**src/rtl/riscv_ctrl_pkg.sv**
```systemverilog
// Shared types and encodings for the multicycle RISC-V control unit.
// MULDIV_EN adds the MDU state and makes funct7=0000001 on R-type legal.
package riscv_ctrl_pkg;

   typedef enum logic [2:0] {
      ST_FETCH  = 3'd0,
      ST_DECODE = 3'd1,
      ST_EXEC   = 3'd2,
      ST_MEM    = 3'd3,
      ST_WB     = 3'd4,
      ST_TRAP   = 3'd5
`ifdef MULDIV_EN
      , ST_MDU  = 3'd6
`endif
   } state_t;

   localparam logic [6:0] OPC_OP     = 7'b0110011;
   localparam logic [6:0] OPC_OP_IMM = 7'b0010011;
   localparam logic [6:0] OPC_LOAD   = 7'b0000011;
   localparam logic [6:0] OPC_STORE  = 7'b0100011;
   localparam logic [6:0] OPC_BRANCH = 7'b1100011;
   localparam logic [6:0] OPC_JAL    = 7'b1101111;
   localparam logic [6:0] OPC_JALR   = 7'b1100111;
   localparam logic [6:0] OPC_LUI    = 7'b0110111;
   localparam logic [6:0] OPC_AUIPC  = 7'b0010111;
   localparam logic [6:0] F7_MULDIV  = 7'b0000001;

   localparam logic [3:0] ALU_ADD = 4'b0000;
   localparam logic [3:0] ALU_SUB = 4'b1000;

   localparam logic [1:0] SRCA_PC   = 2'b00;
   localparam logic [1:0] SRCA_RS1  = 2'b01;
   localparam logic [1:0] SRCA_ZERO = 2'b10;

   localparam logic [1:0] SRCB_RS2  = 2'b00;
   localparam logic [1:0] SRCB_IMM  = 2'b01;
   localparam logic [1:0] SRCB_FOUR = 2'b10;

   localparam logic [1:0] M2R_ALU = 2'b00;
   localparam logic [1:0] M2R_MEM = 2'b01;
   localparam logic [1:0] M2R_PC4 = 2'b10;

   localparam logic [1:0] PCSRC_PC4    = 2'b00;
   localparam logic [1:0] PCSRC_BRANCH = 2'b01;
   localparam logic [1:0] PCSRC_JAL    = 2'b10;
   localparam logic [1:0] PCSRC_JALR   = 2'b11;

   // Only BEQ/BNE are supported among the branches.
   function automatic logic is_legal(input logic [6:0] opcode, input logic [2:0] funct3,
                                     input logic muldiv);
      logic legal;
      case (opcode)
`ifdef MULDIV_EN
         OPC_OP:     legal = 1'b1;
`else
         OPC_OP:     legal = !muldiv;
`endif
         OPC_BRANCH: legal = (funct3 == 3'b000) || (funct3 == 3'b001);
         OPC_OP_IMM, OPC_LOAD, OPC_STORE, OPC_JAL, OPC_JALR, OPC_LUI, OPC_AUIPC:
                     legal = 1'b1;
         default:    legal = 1'b0;
      endcase
      return legal;
   endfunction

endpackage

```
**src/rtl/ctrl_wait_timer.sv**
```systemverilog
// Counts consecutive wait cycles; expired fires on the cycle the count would reach TIMEOUT_CYCLES.
module ctrl_wait_timer #(
   parameter int TIMEOUT_CYCLES = 15
) (
   input  logic clk,
   input  logic rst,
   input  logic run,
   input  logic clear,
   output logic expired
);

   logic [7:0] count_r;

   assign expired = run && !clear && (count_r == 8'(TIMEOUT_CYCLES - 1));

   // Wait-cycle counter
   always_ff @(posedge clk or posedge rst) begin
      if (rst) begin
         count_r <= 8'd0;
      end else if (clear) begin
         count_r <= 8'd0;
      end else if (run && !expired) begin
         count_r <= count_r + 8'd1;
      end else begin
         count_r <= count_r;
      end
   end

endmodule

```
**src/rtl/multicycle_control_unit.sv**
```systemverilog
// Multicycle RISC-V control FSM: FETCH/DECODE/EXEC/MEM/WB plus an absorbing TRAP.
// Define MULDIV_EN to add the MDU state and the mdu_start/mdu_done handshake.
module multicycle_control_unit
   import riscv_ctrl_pkg::*;
#(
   parameter int ALUOP_W        = 4,
   parameter int TIMEOUT_CYCLES = 15
) (
   input  logic               clk,
   input  logic               rst,
`ifdef MULDIV_EN
   input  logic               mdu_done,
   output logic               mdu_start,
`endif
   output logic               imem_req,
   input  logic               imem_ack,
   input  logic [31:0]        imem_rdata,
   output logic               dmem_req,
   output logic               dmem_we,
   input  logic               dmem_ack,
   input  logic               alu_zero,
   output logic               ir_load,
   output logic               pc_write,
   output logic               reg_write,
   output logic [1:0]         alu_src_a,
   output logic [1:0]         alu_src_b,
   output logic [1:0]         mem_to_reg,
   output logic [1:0]         pc_src,
   output logic [ALUOP_W-1:0] alu_op,
   output logic [2:0]         state_o,
   output logic               illegal_o,
   output logic               timeout_o
);

   state_t     state_r;
   logic [6:0] opcode_r;
   logic [2:0] funct3_r;
   logic [6:0] funct7_r;
   logic [4:0] rd_r;
   logic       illegal_r;
   logic       timeout_r;
   logic       wait_state_s;
   logic       ack_s;
   logic       expired_s;
   logic [3:0] alu_op4_s;
   logic       rd_nz_s;
   logic       unused_s;
`ifdef MULDIV_EN
   logic       mdu_first_r;
`endif

   assign unused_s     = ^imem_rdata[24:15];
   assign wait_state_s = (state_r == ST_FETCH) || (state_r == ST_MEM);
   assign ack_s        = (state_r == ST_FETCH) ? imem_ack : dmem_ack;
   assign rd_nz_s      = (rd_r != 5'd0);
   assign state_o      = state_r;
   assign illegal_o    = illegal_r;
   assign timeout_o    = timeout_r;
   assign alu_op       = ALUOP_W'(alu_op4_s);

   ctrl_wait_timer #(.TIMEOUT_CYCLES(TIMEOUT_CYCLES)) u_wait_timer (
      .clk     (clk),
      .rst     (rst),
      .run     (wait_state_s && !ack_s),
      .clear   (!wait_state_s || ack_s),
      .expired (expired_s)
   );

   // State register, latched instruction fields and sticky trap flags
   always_ff @(posedge clk or posedge rst) begin
      if (rst) begin
         state_r   <= ST_FETCH;
         opcode_r  <= 7'd0;
         funct3_r  <= 3'd0;
         funct7_r  <= 7'd0;
         rd_r      <= 5'd0;
         illegal_r <= 1'b0;
         timeout_r <= 1'b0;
`ifdef MULDIV_EN
         mdu_first_r <= 1'b0;
`endif
      end else begin
`ifdef MULDIV_EN
         mdu_first_r <= 1'b0;
`endif
         case (state_r)
            ST_FETCH: begin
               if (imem_ack) begin
                  opcode_r <= imem_rdata[6:0];
                  rd_r     <= imem_rdata[11:7];
                  funct3_r <= imem_rdata[14:12];
                  funct7_r <= imem_rdata[31:25];
                  state_r  <= ST_DECODE;
               end else if (expired_s) begin
                  state_r   <= ST_TRAP;
                  timeout_r <= 1'b1;
               end else begin
                  state_r <= ST_FETCH;
               end
            end
            ST_DECODE: begin
               if (is_legal(opcode_r, funct3_r, funct7_r == F7_MULDIV)) begin
                  state_r <= ST_EXEC;
               end else begin
                  state_r   <= ST_TRAP;
                  illegal_r <= 1'b1;
               end
            end
            ST_EXEC: begin
               case (opcode_r)
`ifdef MULDIV_EN
                  OPC_OP: begin
                     if (funct7_r == F7_MULDIV) begin
                        state_r     <= ST_MDU;
                        mdu_first_r <= 1'b1;
                     end else begin
                        state_r <= ST_WB;
                     end
                  end
                  OPC_OP_IMM, OPC_LUI, OPC_AUIPC: state_r <= ST_WB;
`else
                  OPC_OP, OPC_OP_IMM, OPC_LUI, OPC_AUIPC: state_r <= ST_WB;
`endif
                  OPC_LOAD, OPC_STORE: state_r <= ST_MEM;
                  default:             state_r <= ST_FETCH;
               endcase
            end
            ST_MEM: begin
               if (dmem_ack) begin
                  state_r <= (opcode_r == OPC_LOAD) ? ST_WB : ST_FETCH;
               end else if (expired_s) begin
                  state_r   <= ST_TRAP;
                  timeout_r <= 1'b1;
               end else begin
                  state_r <= ST_MEM;
               end
            end
            ST_WB:   state_r <= ST_FETCH;
`ifdef MULDIV_EN
            ST_MDU:  state_r <= mdu_done ? ST_WB : ST_MDU;
`endif
            ST_TRAP: state_r <= ST_TRAP;
            default: state_r <= ST_TRAP;
         endcase
      end
   end

   // Datapath strobes and mux selects; reset decodes like TRAP so everything drops at once
   always_comb begin
      imem_req   = 1'b0;
      dmem_req   = 1'b0;
      dmem_we    = 1'b0;
      ir_load    = 1'b0;
      pc_write   = 1'b0;
      reg_write  = 1'b0;
      alu_src_a  = SRCA_PC;
      alu_src_b  = SRCB_FOUR;
      mem_to_reg = M2R_ALU;
      pc_src     = PCSRC_PC4;
      alu_op4_s  = ALU_ADD;
`ifdef MULDIV_EN
      mdu_start  = 1'b0;
`endif
      case (rst ? ST_TRAP : state_r)
         ST_FETCH: begin
            imem_req = 1'b1;
            ir_load  = imem_ack;
            pc_write = imem_ack;
         end
         ST_DECODE: begin
            alu_src_b = SRCB_IMM;
         end
         ST_EXEC: begin
            case (opcode_r)
               OPC_OP: begin
                  alu_src_a = SRCA_RS1;
                  alu_src_b = SRCB_RS2;
                  alu_op4_s = {funct7_r[5], funct3_r};
               end
               OPC_OP_IMM: begin
                  alu_src_a = SRCA_RS1;
                  alu_src_b = SRCB_IMM;
                  // funct7[5] is only an opcode bit for SRAI; otherwise it is immediate data
                  alu_op4_s = {funct7_r[5] && (funct3_r == 3'b101), funct3_r};
               end
               OPC_LOAD, OPC_STORE: begin
                  alu_src_a = SRCA_RS1;
                  alu_src_b = SRCB_IMM;
               end
               OPC_BRANCH: begin
                  alu_src_a = SRCA_RS1;
                  alu_src_b = SRCB_RS2;
                  alu_op4_s = ALU_SUB;
                  pc_src    = PCSRC_BRANCH;
                  pc_write  = funct3_r[0] ? !alu_zero : alu_zero;
               end
               OPC_JAL, OPC_JALR: begin
                  alu_src_a  = SRCA_RS1;
                  alu_src_b  = SRCB_IMM;
                  pc_src     = (opcode_r == OPC_JAL) ? PCSRC_JAL : PCSRC_JALR;
                  pc_write   = 1'b1;
                  reg_write  = rd_nz_s;
                  mem_to_reg = M2R_PC4;
               end
               OPC_LUI: begin
                  alu_src_a = SRCA_ZERO;
                  alu_src_b = SRCB_IMM;
               end
               OPC_AUIPC: begin
                  alu_src_b = SRCB_IMM;
               end
               default: begin
                  alu_op4_s = ALU_ADD;
               end
            endcase
         end
         ST_MEM: begin
            dmem_req = 1'b1;
            dmem_we  = (opcode_r == OPC_STORE);
         end
         ST_WB: begin
            reg_write  = rd_nz_s;
            mem_to_reg = (opcode_r == OPC_LOAD) ? M2R_MEM : M2R_ALU;
         end
`ifdef MULDIV_EN
         ST_MDU: begin
            mdu_start = mdu_first_r;
            alu_op4_s = {funct7_r[5], funct3_r};
         end
`endif
         default: begin
            imem_req = 1'b0;
         end
      endcase
   end

endmodule

```
**config.mk**
```make
export PLATFORM = ihp-sg13g2
export DESIGN_NAME = multicycle_control_unit
export DESIGN_NICKNAME = d
export VERILOG_FILES = /design/src/rtl/riscv_ctrl_pkg.sv /design/src/rtl/ctrl_wait_timer.sv /design/src/rtl/multicycle_control_unit.sv
export SDC_FILE = /design/constraint.sdc
export NUM_CORES = 1
export LEC_CHECK = 0
export CORE_MARGIN = 25
export CORE_UTILIZATION = 60
export CTS_CLUSTER_DIAMETER = 100
export CTS_CLUSTER_SIZE = 7
export DETAILED_ROUTE_END_ITERATION = 10
export DONT_BUFFER_PORTS = 1
export PLACE_DENSITY = 0.79
export SETUP_SLACK_MARGIN = 0.15
export SLEW_MARGIN = 25
export SYNTH_ARGS = -nofsm -noshare
export SYNTH_HDL_FRONTEND = slang
export SYNTH_SLANG_ARGS = --single-unit
```
**constraint.sdc**
```tcl
create_clock -name clk -period 1.4 [get_ports clk]
set_clock_uncertainty 0.1 [all_clocks]
set_input_delay 0.21 -clock clk [delete_from_list [all_inputs] [get_ports clk]]
set_output_delay 0.21 -clock clk [all_outputs]
set_load 0.01 [all_outputs]
```
Word level (Yosys, flattened, before mapping)

Cells that the tools add are included.

Register bits: 35
Input port bits: 37
Output and inout port bits: 23
Logic and storage cells: 101

Add/sub/neg operators: 1
Equal/unequal tests: 23
Muxes and demuxes: 39
Bitwise logic cells: 1
Reduce and logical (&&, ||, !) cells: 29

Operators by type and width:

| kind                                                            | count |
|---|---|
| 7-bit by 6-bit == test with 1-bit output, second input constant | 3 |
| 7-bit == test, second input constant                            | 3 |
| 3-bit two-way mux                                               | 7 |
| 2-bit one-hot mux with 2 select lines                           | 5 |
| 8-bit two-way mux                                               | 2 |
| 3-bit one-hot mux with 5 select lines                           | 1 |
| 7-bit by 5-bit == test with 1-bit output, second input constant | 2 |
| 7-bit OR reduction                                              | 2 |
| 1-bit two-way mux                                               | 13 |
| 3-bit by 2-bit == test with 1-bit output, second input constant | 4 |
| 4-bit one-hot mux with 3 select lines                           | 1 |
| 3-bit by 1-bit == test with 1-bit output, second input constant | 3 |
| 3-bit == test, second input constant                            | 3 |
| 3-bit zero test                                                 | 3 |
| 8-bit by 1-bit adder with 8-bit output, second input constant   | 1 |
| 8-bit by 4-bit == test with 1-bit output, second input constant | 1 |
| 1-bit one-hot mux with 2 select lines                           | 4 |
| 7-bit by 1-bit == test with 1-bit output, second input constant | 1 |
| 7-bit by 2-bit == test with 1-bit output, second input constant | 1 |
| 1-bit zero test                                                 | 6 |
| 2-bit two-way mux                                               | 3 |
| 3-bit one-hot mux with 2 select lines                           | 1 |
| 2-bit OR reduction                                              | 3 |
| 1-bit logical AND                                               | 5 |
| 10 further kinds                                                | 15 |

Depth between registers and ports, before layout

Gate-level depths: netlist of the first run.

Depth after elaboration: 11
Mapped depth: 7
Depth with buffers taken out: 5

By module

From an unflattened synthesis of the first run, not the netlist that was laid out.

Cell total of the unflattened synthesis: 203
Area, all modules: 3,536.2 um^2

By module, submodules not included:

| module                  | instances | cells an instance | area each (um^2) | sequential area each (um^2) |
|---|---|---|---|---|
| multicycle_control_unit | 1         | 160               | 2,795.9          | 1,322.7 |
| ctrl_wait_timer         | 1         | 43                | 740.3            | 391.9 |

Least setup slack after synthesis of the first run

OpenSTA, ideal clock, no wires.

Kind: register -> output
Start: register opcode_r[5]
End: output alu_src_b[0]
Arrival time: 0.980 ns
Data required time: 1.090 ns
Slack: 0.110 ns
Cell stages (with the launch flop): 6
Path buffers: 0
Cell sequence: dfrbpq_1 -> nor2b_2 -> nand4_1 -> a22oi_1 -> a21oi_1 -> nor3_1

Longest elaborated chain between the ends: 4
Elaborated cells between the ends (all ways): 13
Those cells by class: 9 x eq/ne; 2 x mux; 2 x reduce/logical

Ends and longest elaborated chain:

| element                                                                          | RTL line                       | RTL |
|---|---|---|
| start, declared                                                                  | multicycle_control_unit.sv:36  | `logic [6:0] opcode_r;` |
| start signal, assigned                                                           | multicycle_control_unit.sv:89  | `opcode_r <= imem_rdata[6:0];` |
| 7-bit by 2-bit == test with 1-bit output (tied with other cells)                 | multicycle_control_unit.sv:174 | `case (opcode_r)` |
| 7-bit OR reduction (no source line) / 2-bit OR reduction (equally long branches) | --                             |  |
| 2-bit one-hot mux with 2 select lines *                                          | multicycle_control_unit.sv:174 |  |
| 2-bit one-hot mux with 2 select lines *                                          | multicycle_control_unit.sv:164 | `case (rst ? ST_TRAP : state_r)` |
| end, declared                                                                    | multicycle_control_unit.sv:26  | `output logic [1:0] alu_src_b,` |

Mark *: on every way between the ends. The rest lies on a longest branch, timed or not.

Final worst setup path of the first run

Start: register opcode_r[6]
End: register state_r[2] (netlist: state_o[2])

Longest elaborated chain between the ends: 6
Elaborated cells between the ends (all ways): 19
Those cells by class: 9 x eq/ne; 7 x mux; 3 x reduce/logical

Ends and longest elaborated chain:

| element                                                          | RTL line                                                                             | RTL |
|---|---|---|
| 7-bit by 2-bit == test with 1-bit output (tied with other cells) | riscv_ctrl_pkg.sv:52, multicycle_control_unit.sv:110, multicycle_control_unit.sv:130 |  |
| 7-bit OR reduction (no source line)                              | --                                                                                   |  |
| 1-bit one-hot mux with 3 select lines                            | riscv_ctrl_pkg.sv:52                                                                 | `case (opcode)` |
| 1-bit two-way mux                                                | multicycle_control_unit.sv:86                                                        | `case (state_r)` |
| 3-bit two-way mux                                                | multicycle_control_unit.sv:102                                                       | `if (is_legal(opcode_r, funct3_r, funct7_r == F7_MULDIV)) begin` |
| 3-bit one-hot mux with 5 select lines *                          | multicycle_control_unit.sv:86                                                        |  |
| end signal, assigned                                             | multicycle_control_unit.sv:130                                                       | `state_r <= (opcode_r == OPC_LOAD) ? ST_WB : ST_FETCH;` |
| end, declared                                                    | multicycle_control_unit.sv:35                                                        | `state_t state_r;` |

Mark *: on every way between the ends. The rest lies on a longest branch, timed or not. The select of a mux whose other input is x is not followed.
A chain may end at the register's enable or synchronous reset.

==> results of run 1 <==
## state kept, by name (all words and copies together) (netlist names)
| register | flops |
|---|---|
| rd_r | 5 |
| opcode_r | 7 |
| funct7_r | 7 |
| illegal_o | 1 |
| funct3_r | 3 |
| u_wait_timer.count_r | 8 |
| state_o | 3 |
| timeout_o | 1 |
## worst max-delay path, cell delays in order, from the launching register on
cell	delay [ps]
sg13g2_dfrbpq_2	190
sg13g2_nand3b_1	160
sg13g2_buf_1	110
sg13g2_nand3b_1	110
sg13g2_buf_4	110
sg13g2_buf_1	70
sg13g2_buf_1	70
sg13g2_buf_1	60
sg13g2_buf_1	60
sg13g2_buf_1	60
sg13g2_buf_1	80
sg13g2_nor4_2	120
sg13g2_nor3_1	80
sg13g2_nand3_1	50
## path summary, 6_finish.rpt
check	to	from	cells after the start
max	state_o[2]$_DFF_PP0_	opcode_r[6]$_DFFE_PP0P_	13
min	funct7_r[3]$_DFFE_PP0P_	imem_rdata[28]	1
max reg2reg	state_o[2]$_DFF_PP0_	opcode_r[6]$_DFFE_PP0P_	13
min reg2reg	illegal_o$_DFFE_PP0P_	illegal_o$_DFFE_PP0P_	2
max in group asynchronous	u_wait_timer.count_r[0]$_DFFE_PP0P_	rst	3
min in group asynchronous	opcode_r[5]$_DFFE_PP0P_	rst	1
## placed cells by master (no fill, tap or decap), drive strengths merged
cell and n:
nor4 6, o21ai 8, and2 4, a21o 1
nor2b 7, nand3 6, nor3 13, or2 5
a21oi 4, a22oi 3, inv 13, nand2b 6
nand2 14, dlygate4sd3 6, nand4 3, nor2 16
xnor2 2, buf 70, or4 1, mux2 18
a221oi 4, nand3b 8, and4 1, dfrbpq 35
xor2 6, or3 1
## cells by family after synthesis
group	Yosys count	share of synthesized area [%]
simple gates	91	25.4
flops	35	51.6
compound gates	20	6.38
mux	18	9.88
buf+inv	16	3.28
xor+xnor	8	3.49
## what timing repair did
action | in CTS | in global routing
pin swaps | 21 | 12
setup buffers | 29 | 8
endpoints found under the setup margin | 31 | 39
hold endpoints to repair | 4 | 2
gates resized for setup | 30 | 16
hold buffers | 4 | 2
## power breakdown
| part | switching [W] | internal (W) | total (W) |
|---|---|---|---|
| clock network | 0.000237 | 0.000246 | 0.000483 |
| registers | 0 | 0.00132 | 0.00132 |
| logic | 0.0000170 | 0.0000157 | 0.0000327 |
| total | 0.000254 | 0.00159 | 0.00184 |
## stage by stage
stage	hold slack, ps	setup slack [ps]	power (W)
4_1_cts	7.58	-78.9	0.00184
2_1_floorplan	179	152	0.00135
3_5_place_dp	205	58.7	0.00136
5_1_grt	-2.57	-258	0.00189
6_report	15.9	-166	0.00184
3_3_place_gp	193	116	0.00136
## per-layer routing
layer   up-vias  part of all wire, %  global-route usage [%]
Metal5        -                0.062                       0
Metal4        2                  9.9                   0.445
Metal3      120                   39                    9.30
Metal2      778                   51                    19.3
Metal1      841                    -                       -
## area by class of cell
cell class	count	share of cell area (%)
Clock buffer	9	3.13
Clock inverter	5	0.651
Inverter	8	1.09
Multi-Input combinational cell	137	38.6
Sequential cell	35	41.3
Timing Repair Buffer	67	15.2
==> impl.org, run 1 <==
** Outcome
- The flow ran to the end, but the final reports show violations.
- Failing checks :: negative setup slack

** Global route
- The via count of the first global-routing pass is 1635.
- The initial antenna violation count is 0.
- Entering global routing, the biggest net connects 9 pins.
- The total overflow left after global routing is 0.
- Total global routing track utilization :: 6.95%
- Wire length of the first global-routing pass :: 11800 um

** Timing
- Remaining max-slew budget at the tightest pin :: around nine tenths
- Number of max-fanout violations in the final report :: 0
- The number of hold violations in the final report was 0.
- Counting I/O delays and the setup requirement, the final critical path takes 1570 ps.
- Setup slack after layout :: -166 ps
- Measured slew at the worst slew-check pin :: 244 ps
- Setup violations remaining at the end of the flow were counted as 12.
- After layout, the worst path uses 112% of the clock period.
- Max-slew violation count :: 0
- Total negative slack for setup checks :: -738 ps
- F_max :: ~640 MHz
- Setup repair after global routing missed its margin :: true

** Critical path
- Required time at the worst-slack endpoint :: between 1000 and 1500 ps
- The worst setup path is launched from a register.
- Of all nets on the critical path, the largest fanout is 4.
- Endpoint kind of the worst setup timing path :: register
- Setup slack of the worst register-to-register path :: -170 ps
- STA puts the critical path data arrival time at 1560 ps.
- Kind of critical path :: reg -> reg

** CTS
- In this run the deepest clock path goes through 2 buffers.
- CTS placed an instance of sg13g2_buf_4 at the clock tree root.
- The later pin in the worst-skew pair is clocked with a latency of between 200 and 250 ps.
- Counting the buffers created by CTS gives 9.
- Register clock-pin slew on the reported worst setup and hold paths :: roughly 40 ps
- The H-tree was split into 3 levels.
- TritonCTS built the clock tree.
- Clk sink count :: 35

** Finish
- Once layout is complete, the cells apart from fillers number between 200 and 300.
- Number of diodes :: 0
- At the end of the flow, the number of nets in the layout was between 200 and 300.
- Area of the multi-input gates :: 0.00161 sq mm
- Area of all sequential standard cells :: 0.00173 sq mm
- With fillers left out, the area of the finished cells amounts to 0.00418 sq mm.
- Fillcell total :: between 150 and 200
- In the final layout, the share of cells above drive strength 1 is 22.6%.
- Signed area change from the synthesized netlist to the final layout :: 25.7%
- Cells fill 78.7% of the core in the end.

** Min path
- The path class of the tightest hold or removal check is in -> reg.

** Routing
- After detailed routing, the number of vias per cell comes to ~6.7.
- DRC viols :: 0
- Total wire length :: roughly 8000 um
- The routed design uses around 800 um of Metal4 wire.
- Dividing the detail-routed wire length by the instance count gives approximately 31 um.
- Antenna Violating Nets Remaining :: 0
- In this run, the number of DRC markers left after iteration 0 of detailed routing was ~230.
- Before antenna repair, the detailed router went through 4 iterations.
- DR vias :: between 1500 and 2000
- The routed design uses about 3100 um of Metal3 wire.
- The detailed router put a total of ~4100 um of wire on Metal2.

** Logic synthesis
- Synthesis-stage register bit count :: 35
- For this run, the number of Yosys warnings is 1.
- In the synthesized netlist, the number of instances is 188.
- The synthesized netlist occupies a cell area of 0.00332 sq mm.
- Post-Syn Nets :: approximately 230
- Cell type with the largest total area after synthesis :: sg13g2_dfrbpq_1
- The top cell type by area accounts for 51.6% of the synthesized area.
- Register area share after synthesis :: about 52%
- Most numerous cell in the Yosys netlist :: sg13g2_dfrbpq_1
- The most used flip-flop cell after synthesis is sg13g2_dfrbpq_1.
- Averaged over all synthesized cells, the footprint is about 18 sq um.
- Main area contributors after synthesis :: sg13g2_dfrbpq_1, sg13g2_mux2_1, sg13g2_nor3_1
- The commonest cells after synthesis are sg13g2_dfrbpq_1, sg13g2_mux2_1, sg13g2_nor2_1.
- Distinct cells, synth :: 29

** Placement
- Once placement completed, the tool counted placed cells totaling just over 200.
- Post-DP HPWL :: around 5400 um
- Standard cell area after detailed placement :: approximately 0.0035 sq mm
- At the end of routability-driven placement, the weighted congestion stood at about 0.54.
- Buffers placed on the I/O ports in this run total 0.

** Die
- Vertical extent of the die :: roughly 120 um
- After floorplanning, the core was divided into 19 placement rows.
- Area of the die :: 0.0155 sq mm
- For this configuration, the core starts out at a cell density of 62.6%.
- Standard cell core area :: between 0.005 and 0.006 sq mm
- Die span in x :: ~120 um
- I/O pin cnt :: 60
- Tap cell count :: 0

** Power and ir drop
- Across the VDD grid, the largest voltage drop is ~3100 uV.
- Summed over all cells, the static leakage comes to 102 nW.
- Dividing total power by cell area gives a power density of 440 mW/mm^2.

** Run
- Max Cap Violations :: 0
Power figures use the tool's default switching activity.
==> run 2: changes to the inputs <==
--- a/config.mk
+++ b/config.mk
@@ -12,6 +12,7 @@
 export DETAILED_ROUTE_END_ITERATION = 10
 export DONT_BUFFER_PORTS = 1
 export PLACE_DENSITY = 0.79
+export RECOVER_POWER = 25
 export SETUP_SLACK_MARGIN = 0.15
 export SLEW_MARGIN = 25
 export SYNTH_ARGS = -nofsm -noshare
==> run 2 against run 1 <==
Against the previous run:
- the run still ends with negative setup slack unresolved
- clock power about the same
- wire length barely moved
- sequential share of layout area is essentially flat
- sequential power is essentially flat
- register-to-register slack improved by 20 ps
- first-iteration DRC count decreased by 21%
- non-clock buffer count did not move
- via count fell by 0.40%
- critical endpoint unchanged
- largest cell class unchanged
- largest power group unchanged
==> impl.org, run 2 (same netlist as run 1, synthesis figures left out) <==
** Die
- The starting density of the core came to 62.6% (unchanged).
- Vertical extent of the die :: 124 um (unchanged)
- Site row count :: 19 (unchanged)
- The die outline width was 124 um (unchanged).
- Tap cell count :: 0 (unchanged)
- Standard cell core area :: 0.00531 sq mm (unchanged)
- Area of the die :: 0.0155 sq mm (unchanged)
- I/O pin cnt :: 60 (unchanged)

** Timing
- The worst hold margin came to 15.2 ps (-0.650 ps).
- The tightest slew margin relative to the limit is 90.3% (about the same).
- The least setup slack across all paths after layout came to -146 ps (+19.2 ps).
- The shortest clock period the worst path allows after layout was 1550 ps (-19.2 ps).
- Max-slew violation count :: 0 (unchanged)
- Final worst-path cycle share :: 110% (-1.4 points)
- The setup violation total in the final timing report came to 11 (-1).
- The number of max-fanout violations in the final report was 0 (unchanged).
- Setup repair after global routing could not meet its margin everywhere.
- The number of hold violations in the final report came to 0 (unchanged).
- The measured slew at the worst slew-check pin is 242 ps (-1.65 ps).
- F_max :: 647 MHz (+1.2%)

** Critical path
- Endpoint kind of the worst setup timing path :: register
- The required arrival time at the worst endpoint was 1400 ps (about the same).
- The data arrival time of the critical path came to 1540 ps (-20 ps).
- The setup path with the least slack is of type reg -> reg.
- STA classifies the critical path startpoint as a register.
- The number of cells traversed by the worst register-to-register path is 13 (unchanged).
- Largest fanout on the critical path :: 4 (unchanged)

** CTS
- CTS tree :: done
- Total clock buffers created by CTS :: 9 (unchanged)
- The clock transition at the registers of the reported paths is 40 ps (about the same).
- The insertion delay to the later sink of the worst-skew pair came to 220 ps (about the same).
- Clk sink count :: 35 (unchanged)
- Maximum root-to-sink buffer count :: 2 (unchanged)
- The maximum level of the CTS H-tree came to 3 (unchanged).
- CTS Root Cell :: sg13g2_buf_4

** Finish
- Most frequent cells in the layout :: sg13g2_buf_1, sg13g2_dfrbpq_1, sg13g2_mux2_1
- Signed area change from the synthesized netlist to the final layout :: 25.7% (about the same)
- The flip-flop count of the largest register, all copies and words added is 8 (unchanged).
- The final antenna diode count is 0 (unchanged).
- Most common cell after layout, fill and taps aside :: sg13g2_buf_1
- The largest registers in the layout are u_wait_timer.count_r (8), funct7_r (7), opcode_r (7).
- Largest register by flop count :: u_wait_timer.count_r
- The final cell utilization of the core was 78.7% (about the same).
- Net count reported at finish :: 295 (unchanged)
- The proportion of layout cells with a drive suffix above 1 was 22.2% (-0.38 points).

** Global route
- Most utilized layer in the global route result :: Metal2
- Metal3 track utilization from global routing :: 9.30% (unchanged)
- The Metal2 track utilization from global routing came to 19.3% (unchanged).
- The total global routing track utilization was 6.95% (unchanged).
- Number of global-route vias before repair :: 1635 (unchanged)
- The global routing usage on Metal4 came to 0.445% (unchanged).
- The overflow left after global routing was 0 (unchanged).
- The initial antenna violation count was 0 (unchanged).
- The wire length of the first global-routing pass came to 11800 um (unchanged).
- Pin count of the biggest net entering global routing :: 9 (unchanged)

** Routing
- Total wire length :: 8070 um (about the same)
- Initial DRC count :: 181 (-21%)
- The number of detailed-routing iterations run before antenna repair is 4 (unchanged).
- Antenna Violating Nets Remaining :: 0 (unchanged)
- Average wire length per cell after detail routing :: 30.9 um (about the same)
- Drt via density :: 6.64 (-0.40%)
- The post-detailed-route DRC marker count was 0 (unchanged).
- DR vias :: 1734 (-0.40%)

** Power and ir drop
- Part of the power in registers :: 71.9% (about the same)
- Highest ir drop seen on vdd :: 3130 uV (-0.13%)
- Leakage power summed over all cells :: 102 nW (about the same)
- P_int :: 0.00159 W (about the same)
- Power per standard cell area :: 441 mW/mm^2 (+0.20%)
- The portion of total power attributed to combinational logic was 1.8% (about the same).
- Net switching power figure :: 0.000257 W (+1.3%)
- The net switching fraction of the power was 13.9% (+0.15 points).
- Clock power share :: 26.4% (+0.2 points)

** Placement
- Port-buffer cells :: 0 (unchanged)
- The HPWL reported at the end of detailed placement is 5390 um (unchanged).
- Final weighted congestion of routability-driven global placement :: 0.535 (unchanged)

** Outcome
- Failing checks :: negative setup slack
- Run status :: finished with violations

** Run
- Max Cap Violations :: 0 (unchanged)

** Min path
- The min-delay analysis places its worst path in the category in -> reg.
- WHS Path Cells :: 1 (unchanged)
[run 2: cell types whose count changed in the layout (fill, tap and decap cells not counted)]
cell / change
sg13g2_buf_1: +1
sg13g2_buf_2: -1
[run 2: repair_timing]
action / CTS / global route
endpoints found under the hold margin: 4 / 2
hold buffers: 4 / 2
resized for setup: 30 / 16
setup buffers: 29 / 8
endpoints found under the setup margin: 31 / 39
pin swaps: 21 / 12
[run 2: worst paths after layout]
check | from | end | slack, ps
min | imem_rdata[28] | funct7_r[3]$_DFFE_PP0P_ | 20
max | opcode_r[6]$_DFFE_PP0P_ | state_o[2]$_DFF_PP0_ | -150
max in group asynchronous | rst | u_wait_timer.count_r[3]$_DFFE_PP0P_ | 620
min in group asynchronous | rst | opcode_r[5]$_DFFE_PP0P_ | 190
max reg2reg | opcode_r[6]$_DFFE_PP0P_ | state_o[2]$_DFF_PP0_ | -150
min reg2reg | illegal_o$_DFFE_PP0P_ | illegal_o$_DFFE_PP0P_ | 220
[run 2: metal layers]
| metal | part of all wire [%] | wire (um) |
|---|---|---|
| Metal5 | 0 | 0 |
| Metal4 | 9.3 | 751 |
| Metal3 | 40 | 3210 |
| Metal2 | 51 | 4110 |
[run 2: area by class of cell]
cell class / count / area, sq um
Timing Repair Buffer: 67 / 633
Multi-Input combinational cell: 137 / 1610
Clock inverter: 5 / 27.2
Fill cell: 196 / 1130
Inverter: 8 / 45.4
Clock buffer: 9 / 131
Sequential cell: 35 / 1730
[run 2: through the flow]
stage	TNS, ps	setup WS, ps	cells	power (W)	cell area, sq um
floorplan	0	152	188	0.00135	3330
global placement	0	116	204	0.00136	3460
detailed placement	0	58.7	204	0.00136	3460
CTS	-398	-78.9	251	0.00184	4020
global route	-1740	-258	261	0.00189	4180
finish	-718	-146	261	0.00184	4180
[run 2: worst max-delay path: stages (launching register included)]
cell and delay [ps]:
sg13g2_dfrbpq_2 190, sg13g2_nand3b_1 160, sg13g2_buf_1 110, sg13g2_nand3b_1 100, sg13g2_buf_4 100, sg13g2_buf_1 70
sg13g2_buf_1 70, sg13g2_buf_1 60, sg13g2_buf_1 60, sg13g2_buf_1 60, sg13g2_buf_1 80, sg13g2_nor4_2 120
sg13g2_nor3_1 80, sg13g2_nand3_1 50
[run 2: power by group through the flow]
stage | Clock (W) | Combinational [W] | Sequential [W]
6_report | 0.000486 | 0.0000324 | 0.00132
5_1_grt | 0.000535 | 0.0000355 | 0.00132
4_1_cts | 0.000486 | 0.0000294 | 0.00132
3_5_place_dp | 0 | 0.0000219 | 0.00134
3_3_place_gp | 0 | 0.0000209 | 0.00134
2_1_floorplan | 0 | 0.0000124 | 0.00134
